File: src/rtl/traffic_multi.sv
// Timed NDIR-approach traffic-light controller: GREEN -> YELLOW -> ALLRED per approach, with STR early advance.
// Define TRAFFIC_FLASH_EN to flash all yellows while powered down instead of going dark.
module traffic_multi #(
  parameter int NDIR        = 4,
  parameter int PW          = 3,
  parameter int CW          = 8,
  parameter int GREEN_T     = 8,
  parameter int MIN_GREEN_T = 4,
  parameter int YELLOW_T    = 3,
  parameter int ALLRED_T    = 2,
  parameter int FLASH_T     = 5
) (
  input  logic            CLK,
  input  logic            RST,
  input  logic            POW,
  input  logic            STR,
  output logic [NDIR-1:0] G,
  output logic [NDIR-1:0] Y,
  output logic [NDIR-1:0] R,
  output logic [1:0]      CURST,
  output logic [PW-1:0]   PHASE
);

  typedef enum logic [1:0] {
    ST_OFF    = 2'd0,
    ST_GREEN  = 2'd1,
    ST_YELLOW = 2'd2,
    ST_ALLRED = 2'd3
  } state_t;

  localparam logic [CW-1:0] GREEN_LAST  = CW'(GREEN_T - 1);
  localparam logic [CW-1:0] MIN_LAST    = CW'(MIN_GREEN_T - 1);
  localparam logic [CW-1:0] YELLOW_LAST = CW'(YELLOW_T - 1);
  localparam logic [CW-1:0] ALLRED_LAST = CW'(ALLRED_T - 1);
  localparam logic [PW-1:0] PHASE_LAST  = PW'(NDIR - 1);

  state_t          r_state;
  logic [PW-1:0]   r_phase;
  logic [CW-1:0]   r_cnt;
  logic [NDIR-1:0] w_onehot;

`ifdef TRAFFIC_FLASH_EN
  localparam logic [CW-1:0] FLASH_LAST = CW'(FLASH_T - 1);
  logic            r_fl;
  logic [CW-1:0]   r_fcnt;
`endif

  // Sequencer: reset, then power-down, then the normal phase walk.
  always_ff @(posedge CLK) begin
    if (RST) begin
      r_state <= ST_OFF;
      r_phase <= '0;
      r_cnt   <= '0;
`ifdef TRAFFIC_FLASH_EN
      r_fl    <= 1'b0;
      r_fcnt  <= '0;
`endif
    end else if (!POW) begin
      r_state <= ST_OFF;
      r_cnt   <= '0;
`ifdef TRAFFIC_FLASH_EN
      if (r_state != ST_OFF) begin
        r_fl   <= 1'b0;
        r_fcnt <= '0;
      end else if (r_fcnt == FLASH_LAST) begin
        r_fl   <= ~r_fl;
        r_fcnt <= '0;
      end else begin
        r_fcnt <= r_fcnt + CW'(1);
      end
`endif
    end else begin
      case (r_state)
        ST_OFF: begin
          r_state <= ST_ALLRED;
          r_phase <= '0;
          r_cnt   <= '0;
`ifdef TRAFFIC_FLASH_EN
          r_fl    <= 1'b0;
          r_fcnt  <= '0;
`endif
        end
        ST_ALLRED: begin
          if (r_cnt == ALLRED_LAST) begin
            r_state <= ST_GREEN;
            r_cnt   <= '0;
          end else begin
            r_cnt <= r_cnt + CW'(1);
          end
        end
        ST_GREEN: begin
          if ((r_cnt == GREEN_LAST) || (STR && (r_cnt >= MIN_LAST))) begin
            r_state <= ST_YELLOW;
            r_cnt   <= '0;
          end else begin
            r_cnt <= r_cnt + CW'(1);
          end
        end
        ST_YELLOW: begin
          if (r_cnt == YELLOW_LAST) begin
            r_state <= ST_ALLRED;
            r_cnt   <= '0;
            r_phase <= (r_phase == PHASE_LAST) ? '0 : r_phase + PW'(1);
          end else begin
            r_cnt <= r_cnt + CW'(1);
          end
        end
        default: begin
          r_state <= ST_OFF;
          r_cnt   <= '0;
        end
      endcase
    end
  end

  assign w_onehot = {{(NDIR-1){1'b0}}, 1'b1} << r_phase;

  // Lamp decode from registered state only.
  always_comb begin
    G = '0;
    Y = '0;
    R = '0;
    case (r_state)
      ST_GREEN: begin
        G = w_onehot;
        R = ~w_onehot;
      end
      ST_YELLOW: begin
        Y = w_onehot;
        R = ~w_onehot;
      end
      ST_ALLRED: begin
        R = '1;
      end
      default: begin
`ifdef TRAFFIC_FLASH_EN
        if (r_fl) begin
          Y = '1;
        end else begin
          Y = '0;
        end
`else
        Y = '0;
`endif
      end
    endcase
  end

  assign CURST = r_state;
  assign PHASE = r_phase;

endmodule

File: config.mk
export PLATFORM = ihp-sg13g2
export DESIGN_NAME = traffic_multi
export DESIGN_NICKNAME = d
export VERILOG_FILES = /design/src/rtl/traffic_multi.sv
export SDC_FILE = /design/constraint.sdc
export NUM_CORES = 1
export LEC_CHECK = 0
export BUFFER_PORTS_ARGS = -buffer_cell sg13g2_buf_2
export CELL_PAD_IN_SITES_DETAIL_PLACEMENT = 2
export CELL_PAD_IN_SITES_GLOBAL_PLACEMENT = 2
export CORE_AREA = 25 25 92 95
export CTS_BUF_LIST = sg13g2_buf_4 sg13g2_buf_8
export CTS_CLUSTER_DIAMETER = 200
export DETAILED_ROUTE_END_ITERATION = 16
export DIE_AREA = 0 0 117 120
export HOLD_SLACK_MARGIN = 0.05
export MAX_ROUTING_LAYER = Metal4
export PLACE_DENSITY_LB_ADDON = 0.2
export SYNTH_ARGS = -nofsm -noshare
export SYNTH_HDL_FRONTEND = slang
export SYNTH_SLANG_ARGS = --single-unit
export TNS_END_PERCENT = 100
File: constraint.sdc
create_clock -name CLK -period 1.8 [get_ports CLK]
set_clock_uncertainty 0.1 [all_clocks]
set_input_delay 0.09 -clock CLK [delete_from_list [all_inputs] [get_ports CLK]]
set_output_delay 0.09 -clock CLK [all_outputs]
set_load 0.005 [all_outputs]
Yosys cells after proc, flatten, opt, wreduce, memory -nomap -nowiden
Cells that the tools add are included.

word-level totals
  bits of input ports = 4
  bits in registers = 13

operators by class
  multiplexer cells = 14
  bitwise gates (word level) = 2
  add/subtract/negate cells = 2
  reductions and logical operators = 8
  magnitude comparators = 1
  shift operators = 1
  eq/ne operators = 10

operators with widths
  operator             number
  $pmux 8 s4           1
  $mux 8               3
  $add 8x1->8 const B  1
  $eq 8x1->1 const B   1
  $eq 8x2->1 const B   1
  $eq 8x3->1 const B   1
  $ge 8x2->1 const B   1
  $mux 4               2
  $pmux 2 s4           1
  $pmux 4 s2           1
  $mux 2               3
  $mux 3               2
  $ne 2x2->1 const B   3
  $pmux 3 s2           1
  $reduce_and 3->1     2
  $eq 2x2->1 const B   2
  $not 4->4            1
  $reduce_or 2->1      2
  $shl 1x3->4 const A  1
  $add 3x1->3 const B  1
  $eq 3x2->1 const B   1
  $eq 2x1->1 const B   1
  $logic_not 2->1      1
  $reduce_bool 2->1    1
  other kinds (3)      3

Depth between registers and ports, before layout
Gate-level depths: netlist of run 1.

  depth in word-level cells = 5
  gate-level depth with buffers = 5

Least setup slack after synthesis of run 1
No wires, ideal clock.

  kind = reg-to-reg
  start = register r_cnt[4]
  end = register r_cnt[2]
  library setup time = 0.130 ns
  buffers on the path = 0
  stages on the path, launching flop included = 5
  clock period less this slack = 1.104 ns
  arrival time = 0.874 ns
  required time = 1.570 ns
  setup slack = 0.696 ns
  cells stage by stage = dfrbpq_1 nor4_2 a21o_2 nand4_1 a21oi_1

on the way
  longest elaborated chain between the ends = 5
  elaborated cells between the ends (all ways) = 10
  classes of those cells = order compare (1); eq/ne (3); mux (4); reduce/logical (2)

RTL lines
  element                   line  text
  start: declaration        39    logic [CW-1:0] r_cnt;
  start signal: assignment  88    r_cnt <= r_cnt + CW'(1);
  start signal: assignment  96    r_cnt <= r_cnt + CW'(1);
  start signal: assignment  105   r_cnt <= r_cnt + CW'(1);
  $ge 8x2->1                92    if ((r_cnt == GREEN_LAST) || (STR && (r_cnt >= MIN_LAST))) begin
  $logic_and 1x1->1         92
  $logic_or 1x1->1          92
  $mux 8                    92
  $pmux 8 s4 (*)            73    case (r_state)

Every way passes the cells marked *; elsewhere a longest branch is shown, timed or not.
A chain may end at the register's enable or synchronous reset.

Worst setup path after layout of run 1
  start = register r_state[0], in the netlist CURST[0]
  end = register r_state[1], in the netlist CURST[1]

on the way
  longest elaborated chain between the ends = 3
  elaborated cells between the ends (all ways) = 9
  classes of those cells = eq/ne (6); mux (1); reduce/logical (2)

RTL lines
  element                                          line  text
  start: declaration                               37    state_t r_state;
  start signal: assignment                         51    r_state <= ST_OFF;
  start signal: assignment                         59    r_state <= ST_OFF;
  start signal: assignment                         75    r_state <= ST_ALLRED;
  $eq 2x2->1 / $eq 2x1->1 (equally long branches)  73
  $ne 2x2->1 (no source line)                      n/a
  $reduce_and 3->1 (no source line)                n/a

Several ways; a longest one is shown, not always the timed one.

==> impl_table.tex, run 1 <==
\begin{tabular}{lr}
\hline
Metric & Value \\
\hline
\multicolumn{2}{l}{\textbf{Cells and area}} \\
Most frequent cells in the layout & buf\_2 (20), dfrbpq\_1 (13), tiehi (13) \\
Final Instance Area & 2030 um2 \\
Total number of nets in the final design & 162 \\
Area taken by flip-flops and latches & 637 um2 \\
Most common cell after layout, fill and taps aside & buf\_2 \\
Number of fill cells in the layout & 330 \\
Area used by multi-input combinational logic & 951 um2 \\
Count of placed standard cells in the final layout, fillers left out & 157 \\
Area added between synthesis and finish & 22.6\% \\
Share of final-layout standard cells stronger than drive strength 1 & 16.6\% \\
Share of the core filled with cells in the final layout & 45.0\% \\
Antenna cells & 0 \\
\multicolumn{2}{l}{\textbf{Placement}} \\
Half-perimeter wire length after placement & 3.46 mm \\
Number of cells in the design after placement & 150 \\
Cell area after placement & 1930 um2 \\
Final weighted congestion in routability-driven placement & 0.653 \\
Worst setup slack before clock tree synthesis & 0.450 ns \\
IO Port Bufs & 20 \\
\multicolumn{2}{l}{\textbf{Power and ir drop}} \\
Leak pwr & 154 nW \\
Total power density per cell area & 285 nW/um2 \\
Post-layout total power & 0.578 mW \\
Worst VDD drop & 1920 uV \\
\multicolumn{2}{l}{\textbf{Logic synthesis}} \\
Count of mapped cells out of synthesis & 117 \\
Unique cell type count in the Yosys netlist & 25 \\
Multiplexer area fraction after synthesis & 2.19\% \\
Sequential-to-total area share from yosys stat & 38.5\% \\
Cell area after synthesis & 1650 um2 \\
Area fraction in compound gates after synthesis & 13.6\% \\
Total of warnings raised by yosys & 1 \\
Largest family of logic cells by synthesized area & simple AND/OR/NAND/NOR gates \\
Mean instance size in the synthesized netlist & 14.1 um2 \\
Number of synthesized register bits & 13 \\
Xor and xnor fraction of the mapped netlist area & 6.14\% \\
Basic-gate share of the synthesized area counting and, or, nand and nor cells & 35.5\% \\
\multicolumn{2}{l}{\textbf{Flow run}} \\
Number of max-capacitance violations reported & 0 \\
\multicolumn{2}{l}{\textbf{STA}} \\
Final Slew Violations & 0 \\
Hold violation count in the final report & 0 \\
Pins over their fanout limit & 0 \\
Least setup slack across all paths after layout & 0.285 ns \\
Tmin final & 1.52 ns \\
Number of failing setup endpoints in the final timing report & 0 \\
Total Neg Setup Slack & 0 ns \\
Worst Tran Pin Value & 0.328 ns \\
Hold slack final & 0.157 ns \\
Unrepaired setup endpoints after global routing & no \\
Max-Slew Margin vs Limit & 86.9\% \\
Part of the cycle the worst path needs & 84.2\% \\
Fmax & 0.660 GHz \\
\multicolumn{2}{l}{\textbf{Critical path}} \\
Capturing element type of the critical path & flop \\
Worst EP arrival & 1.48 ns \\
Crit path max-delay cell type & dlygate4sd3\_1 \\
Buffer and inverter count on the worst path & 1 \\
Crit Path Category & reg -> reg \\
Top Family by Delay on Critical Path & simple AND/OR/NAND/NOR gates \\
Series of cell instances along the critical path & nand2b\_1 > nand2b\_1 > o21ai\_1 > a221oi\_1 > dlygate4sd3\_1 \\
Critical Path Max Stage Delay & 0.40 ns \\
Critical path launch point type & flop \\
Worst Path Max Fanout & 8 \\
Data required, critical path & 1.76 ns \\
Library cell appearing most often on the critical path & nand2b\_1 \\
\multicolumn{2}{l}{\textbf{Clock network}} \\
Count of clock tree sinks & 13 \\
H-tree depth reported by CTS & 1 \\
Clock input transition at the sequential cells of the worst setup and hold paths & 0.05 ns \\
TritonCTS clock tree & done \\
Number of gates given a new drive strength after cts & 0 \\
Maximum buffer depth of the clock tree & 2 \\
TritonCTS buffer count & 3 \\
Root buffer cell & buf\_4 \\
Clock latency of the later-clocked register in the worst-skew pair & 0.18 ns \\
\multicolumn{2}{l}{\textbf{Drt}} \\
First DRT Iteration DRCs & 24 \\
Iteration count of the initial detailed-routing pass & 4 \\
Metal2 layer wirelength in the final routing & 2.32 mm \\
Antenna-violating nets left & 0 \\
Drt drc & 0 \\
Average wire length per cell after detail routing & 26.8 um \\
DR vias & 959 \\
DR WL Metal3 & 1.82 mm \\
Routed WL & 4.21 mm \\
WL Metal4 & 72 um \\
Via density per instance & 6.11 \\
\multicolumn{2}{l}{\textbf{GRT}} \\
Vias in the first global route & 1051 \\
GRT Residual Overflow & 0 \\
Initial antenna violation count & 0 \\
Overall fraction of global-route tracks in use & 5.97\% \\
First-pass GRT wire length & 6.85 mm \\
Largest net degree at the start of global routing & 9 \\
\multicolumn{2}{l}{\textbf{Floorplan}} \\
Core outline area & 4510 um2 \\
Effective utilization at floorplan & 36.7\% \\
Die Y & 120 um \\
Inserted tap cell count & 0 \\
Top-level port count & 21 \\
Die X & 117 um \\
Site row count & 18 \\
Die area & 14000 um2 \\
\multicolumn{2}{l}{\textbf{Run status}} \\
Outcome & completed \\
\multicolumn{2}{l}{\textbf{Worst hold path}} \\
Min-delay worst type & in -> reg \\
\hline
\end{tabular}
## per-layer routing
layer	global-route usage, %	part of all wire, %
Metal3	6.01	43
Metal4	0	1.7
Metal2	11.9	55
Metal5	-	0
## Yosys cell counts
cell,instances,share of area (%)
a21oi_1,12,6.6
a21o_2,1,0.88
nand4_1,6,3.9
o21ai_1,8,4.4
nand2b_1,12,6.6
dfrbpq_1,13,38
tiehi,1,0.44
or4_1,1,0.88
xor2_1,3,2.6
xnor2_1,4,3.5
nor4_2,2,2.6
a221oi_1,2,1.8
nor3_1,5,2.7
nand3_1,4,2.2
nor4_1,1,0.66
inv_1,7,2.3
and3_1,1,0.77
nor2_1,10,4.4
nor2b_1,4,2.2
nand2_1,8,3.5
buf_1,3,1.3
mux2_1,2,2.2
nand3b_1,4,3.1
and4_1,1,0.88
and2_1,2,1.1
## power breakdown
group	internal [mW]	switching, mW
Sequential	0.393	0.00390
Clock	0.0633	0.0656
Combinational	0.0237	0.0280
## worst paths after layout
kind	from	to	slack [ns]	depth (start not counted)
max	CURST[0]$_SDFFE_PP0P_	CURST[1]$_SDFFE_PP0P_	0.28	5
min	STR	r_cnt[0]$_SDFF_PP0_	0.16	4
max reg2reg	CURST[0]$_SDFFE_PP0P_	CURST[1]$_SDFFE_PP0P_	0.28	5
min reg2reg	PHASE[1]$_SDFFE_PP0P_	PHASE[1]$_SDFFE_PP0P_	0.24	2
## repair_timing
action | 4_1_cts | 5_1_grt
hold endpoints to repair | 3 | 0
hold buffers | 3 | 0
setup buffers | 0 | 0
## layout make-up
type,instances,area share [%]
Inverter,7,1.88
Multi-Input combinational cell,93,46.9
Sequential cell,13,31.4
Clock buffer,3,2.15
Tie cell,13,4.65
Clock inverter,1,0.268
Timing Repair Buffer,27,12.8
## cell families (layout without fill, tap and decap cells)
| logic type | Yosys count | after routing |
|---|---|---|
| AND/OR/NAND/NOR | 61 | 61 |
| AO/OA/AOI/OAI | 23 | 23 |
| flip-flops | 13 | 13 |
| buffers and inverters | 10 | 38 |
| XOR/XNOR | 7 | 7 |
| multiplexers | 2 | 2 |
| other | 1 | 13 |
## sequential cells by signal, indices dropped and copies added, names as in the netlist
signal	flops
CURST	2
r_cnt	8
PHASE	3
## worst min-delay path: stages
cell and delay, ns:
buf_2 0.07, o21ai_1 0.10, nand4_1 0.08, a21oi_1 0.05
Power figures use the tool's default switching activity.
==> run 2: changes to the inputs <==
CORE_AREA = 25 25 95 98   (was 25 25 92 95)
DIE_AREA = 0 0 120 123   (was 0 0 117 120)
clock period = 1.5 ns   (was 1.8 ns; I/O delays follow)
==> run 2 against run 1 <==
Against the previous run:
- flip-flop and latch count stayed put
- combinational power is 24% higher
- register-to-register slack worse by 0.17 ns
- critical path depth is 1 higher
- critical path type is now in -> reg
- first-iteration DRC count is 17% higher
- highest routed layer unchanged
- sequential share of layout area is 0.58 points lower
==> impl_table.tex, run 2 (synthesized netlist as in run 1, its figures left out) <==
\begin{tabular}{lr}
\hline
Metric & Value \\
\hline
\multicolumn{2}{l}{\textbf{Critical path}} \\
Capturing element type of the critical path & flop \\
Worst EP arrival & 1.35 ns (-0.13 ns) \\
Crit path max-delay cell type & dlygate4sd3\_1 \\
Crit path from & RST \\
Data required, critical path & 1.45 ns (-0.31 ns) \\
Critical Path Max Stage Delay & 0.36 ns (-0.04 ns) \\
Worst Path Max Fanout & 8 (unchanged) \\
Critical path launch point type & input port \\
Crit Path Category & in -> reg \\
Series of cell instances along the critical path & dlygate4sd3\_1 > buf\_2 > nor2b\_1 > and2\_1 > nand4\_1 > a21oi\_1 \\
Worst R2R Start & r\_cnt[1]\$\_SDFF\_PP0\_ \\
\multicolumn{2}{l}{\textbf{STA}} \\
Part of the cycle the worst path needs & 93.0\% \\
Unrepaired setup endpoints after global routing & no \\
Number of failing setup endpoints in the final timing report & 0 (unchanged) \\
Fmax & 0.717 GHz \\
Hold violation count in the final report & 0 (unchanged) \\
Worst Tran Pin Value & 0.371 ns (+0.0427 ns) \\
Least setup slack across all paths after layout & 0.105 ns (-0.180 ns) \\
Final Slew Violations & 0 (unchanged) \\
Pins over their fanout limit & 0 (unchanged) \\
Max-Slew Margin vs Limit & 85.2\% (-1.7 points) \\
Total Neg Setup Slack & 0 ns (unchanged) \\
Tmin final & 1.40 ns \\
\multicolumn{2}{l}{\textbf{Placement}} \\
Final weighted congestion in routability-driven placement & 0.599 (-8.3\%) \\
Half-perimeter wire length after placement & 3.29 mm (-4.7\%) \\
IO Port Bufs & 20 (unchanged) \\
Worst setup slack before clock tree synthesis & 0.187 ns (-0.263 ns) \\
\multicolumn{2}{l}{\textbf{Power and ir drop}} \\
Net switching power of the design & 0.125 mW (+29\%) \\
Switching power as a share of total power & 17.8\% (+0.94 points) \\
Relative contribution of sequential cells to total power & 67.6\% (-1.1 points) \\
Total power density per cell area & 341 nW/um2 (+20\%) \\
Worst VDD drop & 2520 uV (+31\%) \\
Cell-internal power & 0.578 mW (+20\%) \\
Post-layout total power & 0.704 mW (+22\%) \\
Part of the power in combinational logic & 9.1\% (about the same) \\
Clock share of power & 23.3\% (+1.0 points) \\
Leak pwr & 165 nW (+6.9\%) \\
\multicolumn{2}{l}{\textbf{Clock network}} \\
Count of clock tree sinks & 13 (unchanged) \\
TritonCTS buffer count & 3 (unchanged) \\
Root buffer cell & buf\_4 \\
Maximum buffer depth of the clock tree & 2 (unchanged) \\
Clock input transition at the sequential cells of the worst setup and hold paths & 0.05 ns (about the same) \\
Clock latency of the later-clocked register in the worst-skew pair & 0.18 ns (about the same) \\
TritonCTS clock tree & done \\
H-tree depth reported by CTS & 1 (unchanged) \\
\multicolumn{2}{l}{\textbf{Floorplan}} \\
Site row count & 18 (unchanged) \\
Inserted tap cell count & 0 (unchanged) \\
Effective utilization at floorplan & 35.2\% (-1.5 points) \\
Top-level port count & 21 (unchanged) \\
Core outline area & 4700 um2 (+4.3\%) \\
Die area & 14800 um2 (+5.1\%) \\
Die Y & 123 um (+2.5\%) \\
Die X & 120 um (+2.6\%) \\
\multicolumn{2}{l}{\textbf{Drt}} \\
Via density per instance & 5.90 (-3.4\%) \\
Antenna-violating nets left & 0 (unchanged) \\
Iteration count of the initial detailed-routing pass & 4 (unchanged) \\
First DRT Iteration DRCs & 28 (+17\%) \\
Average wire length per cell after detail routing & 26.5 um (-1.4\%) \\
Drt drc & 0 (unchanged) \\
DR vias & 944 (-1.6\%) \\
Routed WL & 4.23 mm (+0.52\%) \\
\multicolumn{2}{l}{\textbf{Cells and area}} \\
Register bank with the most flops & r\_cnt \\
Most frequent cells in the layout & buf\_2 (21), dfrbpq\_1 (13), tiehi (13) \\
Area added between synthesis and finish & 24.9\% \\
Share of final-layout standard cells stronger than drive strength 1 & 17.5\% (+0.94 points) \\
Most common cell after layout, fill and taps aside & buf\_2 \\
Total number of nets in the final design & 165 (+1.9\%) \\
Max FFs per register & 8 (unchanged) \\
Antenna cells & 0 (unchanged) \\
\multicolumn{2}{l}{\textbf{Run status}} \\
Outcome & completed \\
\multicolumn{2}{l}{\textbf{GRT}} \\
GRT Residual Overflow & 0 (unchanged) \\
First-pass GRT wire length & 6.72 mm (-1.9\%) \\
Initial antenna violation count & 0 (unchanged) \\
Overall fraction of global-route tracks in use & 5.64\% (-0.32 points) \\
Largest net degree at the start of global routing & 9 (unchanged) \\
Vias in the first global route & 1030 (-2.0\%) \\
\multicolumn{2}{l}{\textbf{Flow run}} \\
Number of max-capacitance violations reported & 0 (unchanged) \\
\multicolumn{2}{l}{\textbf{Worst hold path}} \\
Launch point of the worst hold path & PHASE[1]\$\_SDFFE\_PP0P\_ \\
Min-delay worst type & reg -> reg \\
\hline
\end{tabular}
-- run 2: cell count changes in the layout (fill, tap and decap cells not counted) --
cell           delta
buf_2             +1
nand2b_2          +1
nand2b_1          -1
buf_1             +1
dlygate4sd3_1     +1
-- run 2: final cells by class --
type | instances | area (um2)
tie cells | 13 | 94.3
multi-input cells | 93 | 956
fillers | 345 | 2640
clock buffers | 3 | 43.5
clock inverters | 1 | 5.44
inverters | 7 | 38.1
repair buffers | 30 | 292
flip-flops and latches | 13 | 637
-- run 2: metrics by stage --
| stage | hold WS (ns) | cells | cell area (um2) | util [%] |
|---|---|---|---|---|
| 2_1_floorplan | 0.0857 | 129 | 1740 | - |
| 3_3_place_gp | 0.180 | 151 | 1940 | 41.2 |
| 3_5_place_dp | 0.190 | 151 | 1940 | 41.2 |
| 4_1_cts | 0.248 | 159 | 2050 | 43.6 |
| 5_1_grt | 0.277 | 160 | 2070 | 43.9 |
| 6_report | 0.237 | 160 | 2070 | 43.9 |
-- run 2: final timing paths --
path         slack, ns                     to  cells past startpoint
max               0.10    r_cnt[2]$_SDFF_PP0_                      6
min               0.24  PHASE[1]$_SDFFE_PP0P_                      2
max reg2reg       0.11    r_cnt[2]$_SDFF_PP0_                      4
min reg2reg       0.24  PHASE[1]$_SDFFE_PP0P_                      2
-- run 2: timing repair --
item | in CTS | in global routing
endpoints found under the hold margin | 3 | 0
setup endpoints to repair | 0 | 1
gates resized for setup | 0 | 1
setup buffers | 0 | 1
hold buffers | 4 | 0
-- run 2: critical path: cells and delay by family --
kind | cells | cell delay [ns]
simple gates | 3 | 0.66
buf+inv | 2 | 0.47
compound gates | 1 | 0.14
-- run 2: per-layer routing --
| metal | routed length [um] | GRT usage, % | up-vias |
|---|---|---|---|
| Metal5 | 0 | - | - |
| Metal4 | 23 | 0 | 0 |
| Metal3 | 1730 | 6.07 | 8 |
| Metal2 | 2480 | 10.8 | 438 |
| Metal1 | - | - | 498 |
-- run 2: power by group through the flow --
stage                     registers (mW)  clock network (mW)  logic [mW]
after global placement             0.483                   0      0.0563
after detailed placement           0.483                   0      0.0574
final                              0.476               0.164      0.0640
after CTS                          0.476               0.173      0.0642
after floorplan                    0.481                   0      0.0340
after global routing               0.475               0.189      0.0725
==> run 3: changes to the inputs <==
MAX_ROUTING_LAYER = unset   (was Metal4)
==> run 3 against run 2 <==
Against the previous run:
- fmax decreased by 0.76%
- global-route usage decreased by 1.5 points
- clock power about the same
- final cell count unchanged
- cell area unchanged
- worst hold slack improved by 0.0059 ns
- die area unchanged
- via count increased by 0.42%
- first-iteration DRC count decreased by 3.6%
- largest cell class unchanged
==> impl_table.tex, run 3 (synthesized netlist as in run 1, its figures left out) <==
\begin{tabular}{lr}
\hline
Metric & Value \\
\hline
\multicolumn{2}{l}{\textbf{Clock network}} \\
TritonCTS buffer count & 3 (unchanged) \\
Maximum buffer depth of the clock tree & 2 (unchanged) \\
Clock input transition at the sequential cells of the worst setup and hold paths & 0.05 ns (about the same) \\
TritonCTS clock tree & done \\
Count of clock tree sinks & 13 (unchanged) \\
H-tree depth reported by CTS & 1 (unchanged) \\
Root buffer cell & buf\_4 \\
Clock latency of the later-clocked register in the worst-skew pair & 0.18 ns (about the same) \\
\multicolumn{2}{l}{\textbf{Floorplan}} \\
Die X & 120 um (unchanged) \\
Die area & 14800 um2 (unchanged) \\
Site row count & 18 (unchanged) \\
Inserted tap cell count & 0 (unchanged) \\
Core outline area & 4700 um2 (unchanged) \\
Die Y & 123 um (unchanged) \\
Top-level port count & 21 (unchanged) \\
Effective utilization at floorplan & 35.2\% (unchanged) \\
\multicolumn{2}{l}{\textbf{Critical path}} \\
Critical Path Max Stage Delay & 0.40 ns (+0.04 ns) \\
Crit path max-delay cell type & nand4\_1 \\
Capturing element type of the critical path & flop \\
Critical path launch point type & flop \\
Worst EP arrival & 1.35 ns (about the same) \\
Series of cell instances along the critical path & and2\_1 > o21ai\_1 > nand4\_1 > a21oi\_1 \\
Worst Path Max Fanout & 6 (-2) \\
Data required, critical path & 1.45 ns (about the same) \\
Crit Path Category & reg -> reg \\
\multicolumn{2}{l}{\textbf{Cells and area}} \\
Register bank with the most flops & r\_cnt \\
Antenna cells & 0 (unchanged) \\
Total number of nets in the final design & 165 (unchanged) \\
Area added between synthesis and finish & 24.9\% (unchanged) \\
Share of the core filled with cells in the final layout & 43.9\% (unchanged) \\
Most common cell after layout, fill and taps aside & buf\_2 \\
Most frequent cells in the layout & buf\_2 (21), dfrbpq\_1 (13), tiehi (13) \\
Number of fill cells in the layout & 345 (unchanged) \\
Share of final-layout standard cells stronger than drive strength 1 & 17.5\% (unchanged) \\
Max FFs per register & 8 (unchanged) \\
\multicolumn{2}{l}{\textbf{Power and ir drop}} \\
Total power density per cell area & 340 nW/um2 (about the same) \\
Post-layout total power & 0.703 mW (about the same) \\
Worst VDD drop & 2500 uV (-0.77\%) \\
Leak pwr & 165 nW (unchanged) \\
\multicolumn{2}{l}{\textbf{STA}} \\
Max-Slew Margin vs Limit & 85.1\% (-0.12 points) \\
Part of the cycle the worst path needs & 93.7\% (+0.71 points) \\
Number of failing setup endpoints in the final timing report & 0 (unchanged) \\
Total Neg Setup Slack & 0 ns (unchanged) \\
Tmin final & 1.41 ns (+0.0107 ns) \\
Worst Tran Pin Value & 0.374 ns (+0.00309 ns) \\
Unrepaired setup endpoints after global routing & no \\
Hold violation count in the final report & 0 (unchanged) \\
Final Slew Violations & 0 (unchanged) \\
Hold slack final & 0.243 ns (+0.00593 ns) \\
Fmax & 0.711 GHz (-0.76\%) \\
Pins over their fanout limit & 0 (unchanged) \\
\multicolumn{2}{l}{\textbf{Placement}} \\
Half-perimeter wire length after placement & 3.29 mm (unchanged) \\
IO Port Bufs & 20 (unchanged) \\
Final weighted congestion in routability-driven placement & 0.487 (-19\%) \\
\multicolumn{2}{l}{\textbf{Drt}} \\
Routed WL & 4.23 mm (unchanged) \\
Via density per instance & 5.93 (+0.42\%) \\
Drt drc & 0 (unchanged) \\
Antenna-violating nets left & 0 (unchanged) \\
Average wire length per cell after detail routing & 26.5 um (unchanged) \\
DR vias & 948 (+0.42\%) \\
Iteration count of the initial detailed-routing pass & 4 (unchanged) \\
First DRT Iteration DRCs & 27 (-3.6\%) \\
\multicolumn{2}{l}{\textbf{GRT}} \\
First-pass GRT wire length & 6.73 mm (+0.22\%) \\
Initial antenna violation count & 0 (unchanged) \\
Overall fraction of global-route tracks in use & 4.10\% (-1.5 points) \\
Vias in the first global route & 1017 (-1.3\%) \\
GRT Residual Overflow & 0 (unchanged) \\
Largest net degree at the start of global routing & 9 (unchanged) \\
\multicolumn{2}{l}{\textbf{Worst hold path}} \\
Min-delay worst type & reg -> reg \\
\multicolumn{2}{l}{\textbf{Flow run}} \\
Number of max-capacitance violations reported & 0 (unchanged) \\
\multicolumn{2}{l}{\textbf{Run status}} \\
Outcome & completed \\
\hline
\end{tabular}
-- run 3: final timing paths --
path	start	endpoint	slack [ns]	cells after the start
setup / recovery	r_cnt[1]$_SDFF_PP0_	r_cnt[2]$_SDFF_PP0_	0.09	4
setup reg to reg	r_cnt[1]$_SDFF_PP0_	r_cnt[2]$_SDFF_PP0_	0.09	4
hold / removal	PHASE[1]$_SDFFE_PP0P_	PHASE[1]$_SDFFE_PP0P_	0.24	2
hold reg to reg	PHASE[1]$_SDFFE_PP0P_	PHASE[1]$_SDFFE_PP0P_	0.24	2
-- run 3: layout make-up --
| class | instances | area, um2 | share of cell area (%) |
|---|---|---|---|
| clock buffer | 3 | 43.5 | 2.11 |
| clock inverter | 1 | 5.44 | 0.263 |
| inverter | 7 | 38.1 | 1.84 |
| multi-input combinational | 93 | 956 | 46.3 |
| sequential | 13 | 637 | 30.8 |
| tie | 13 | 94.3 | 4.57 |
| timing repair buffer | 30 | 292 | 14.1 |
-- run 3: routing by layer --
metal   vias up  track usage, %  wire length [um]
Metal5        -               0                 0
Metal1      499               -                 -
Metal3        8            6.10              1750
Metal4        0               0                38
Metal2      441            10.8              2450
-- run 3: report_power, final --
part / switching [mW] / internal (mW) / total (mW)
Sequential: 0.00435 / 0.471 / 0.476
Clock: 0.0870 / 0.0762 / 0.163
Combinational: 0.0334 / 0.0307 / 0.0641
Total: 0.125 / 0.578 / 0.703
-- run 3: timing repair --
item,4_1_cts,5_1_grt
hold buffers,4,0
setup endpoints to repair,0,1
setup buffers,0,1
gates resized for setup,0,1
endpoints found under the hold margin,3,0
-- run 3: critical path: cells and delay by family, from the launching register on --
kind | cells | cell delay (ns)
flops | 1 | 0.23
simple gates | 2 | 0.55
compound gates | 2 | 0.39
-- run 3: through the flow --
| stage | instances | instance area [um2] | setup slack [ns] |
|---|---|---|---|
| CTS | 159 | 2050 | 0.0108 |
| floorplan | 129 | 1740 | 0.396 |
| detailed placement | 151 | 1940 | 0.187 |
| global route | 160 | 2070 | 0.0268 |
| finish | 160 | 2070 | 0.0940 |
| global placement | 151 | 1940 | 0.256 |
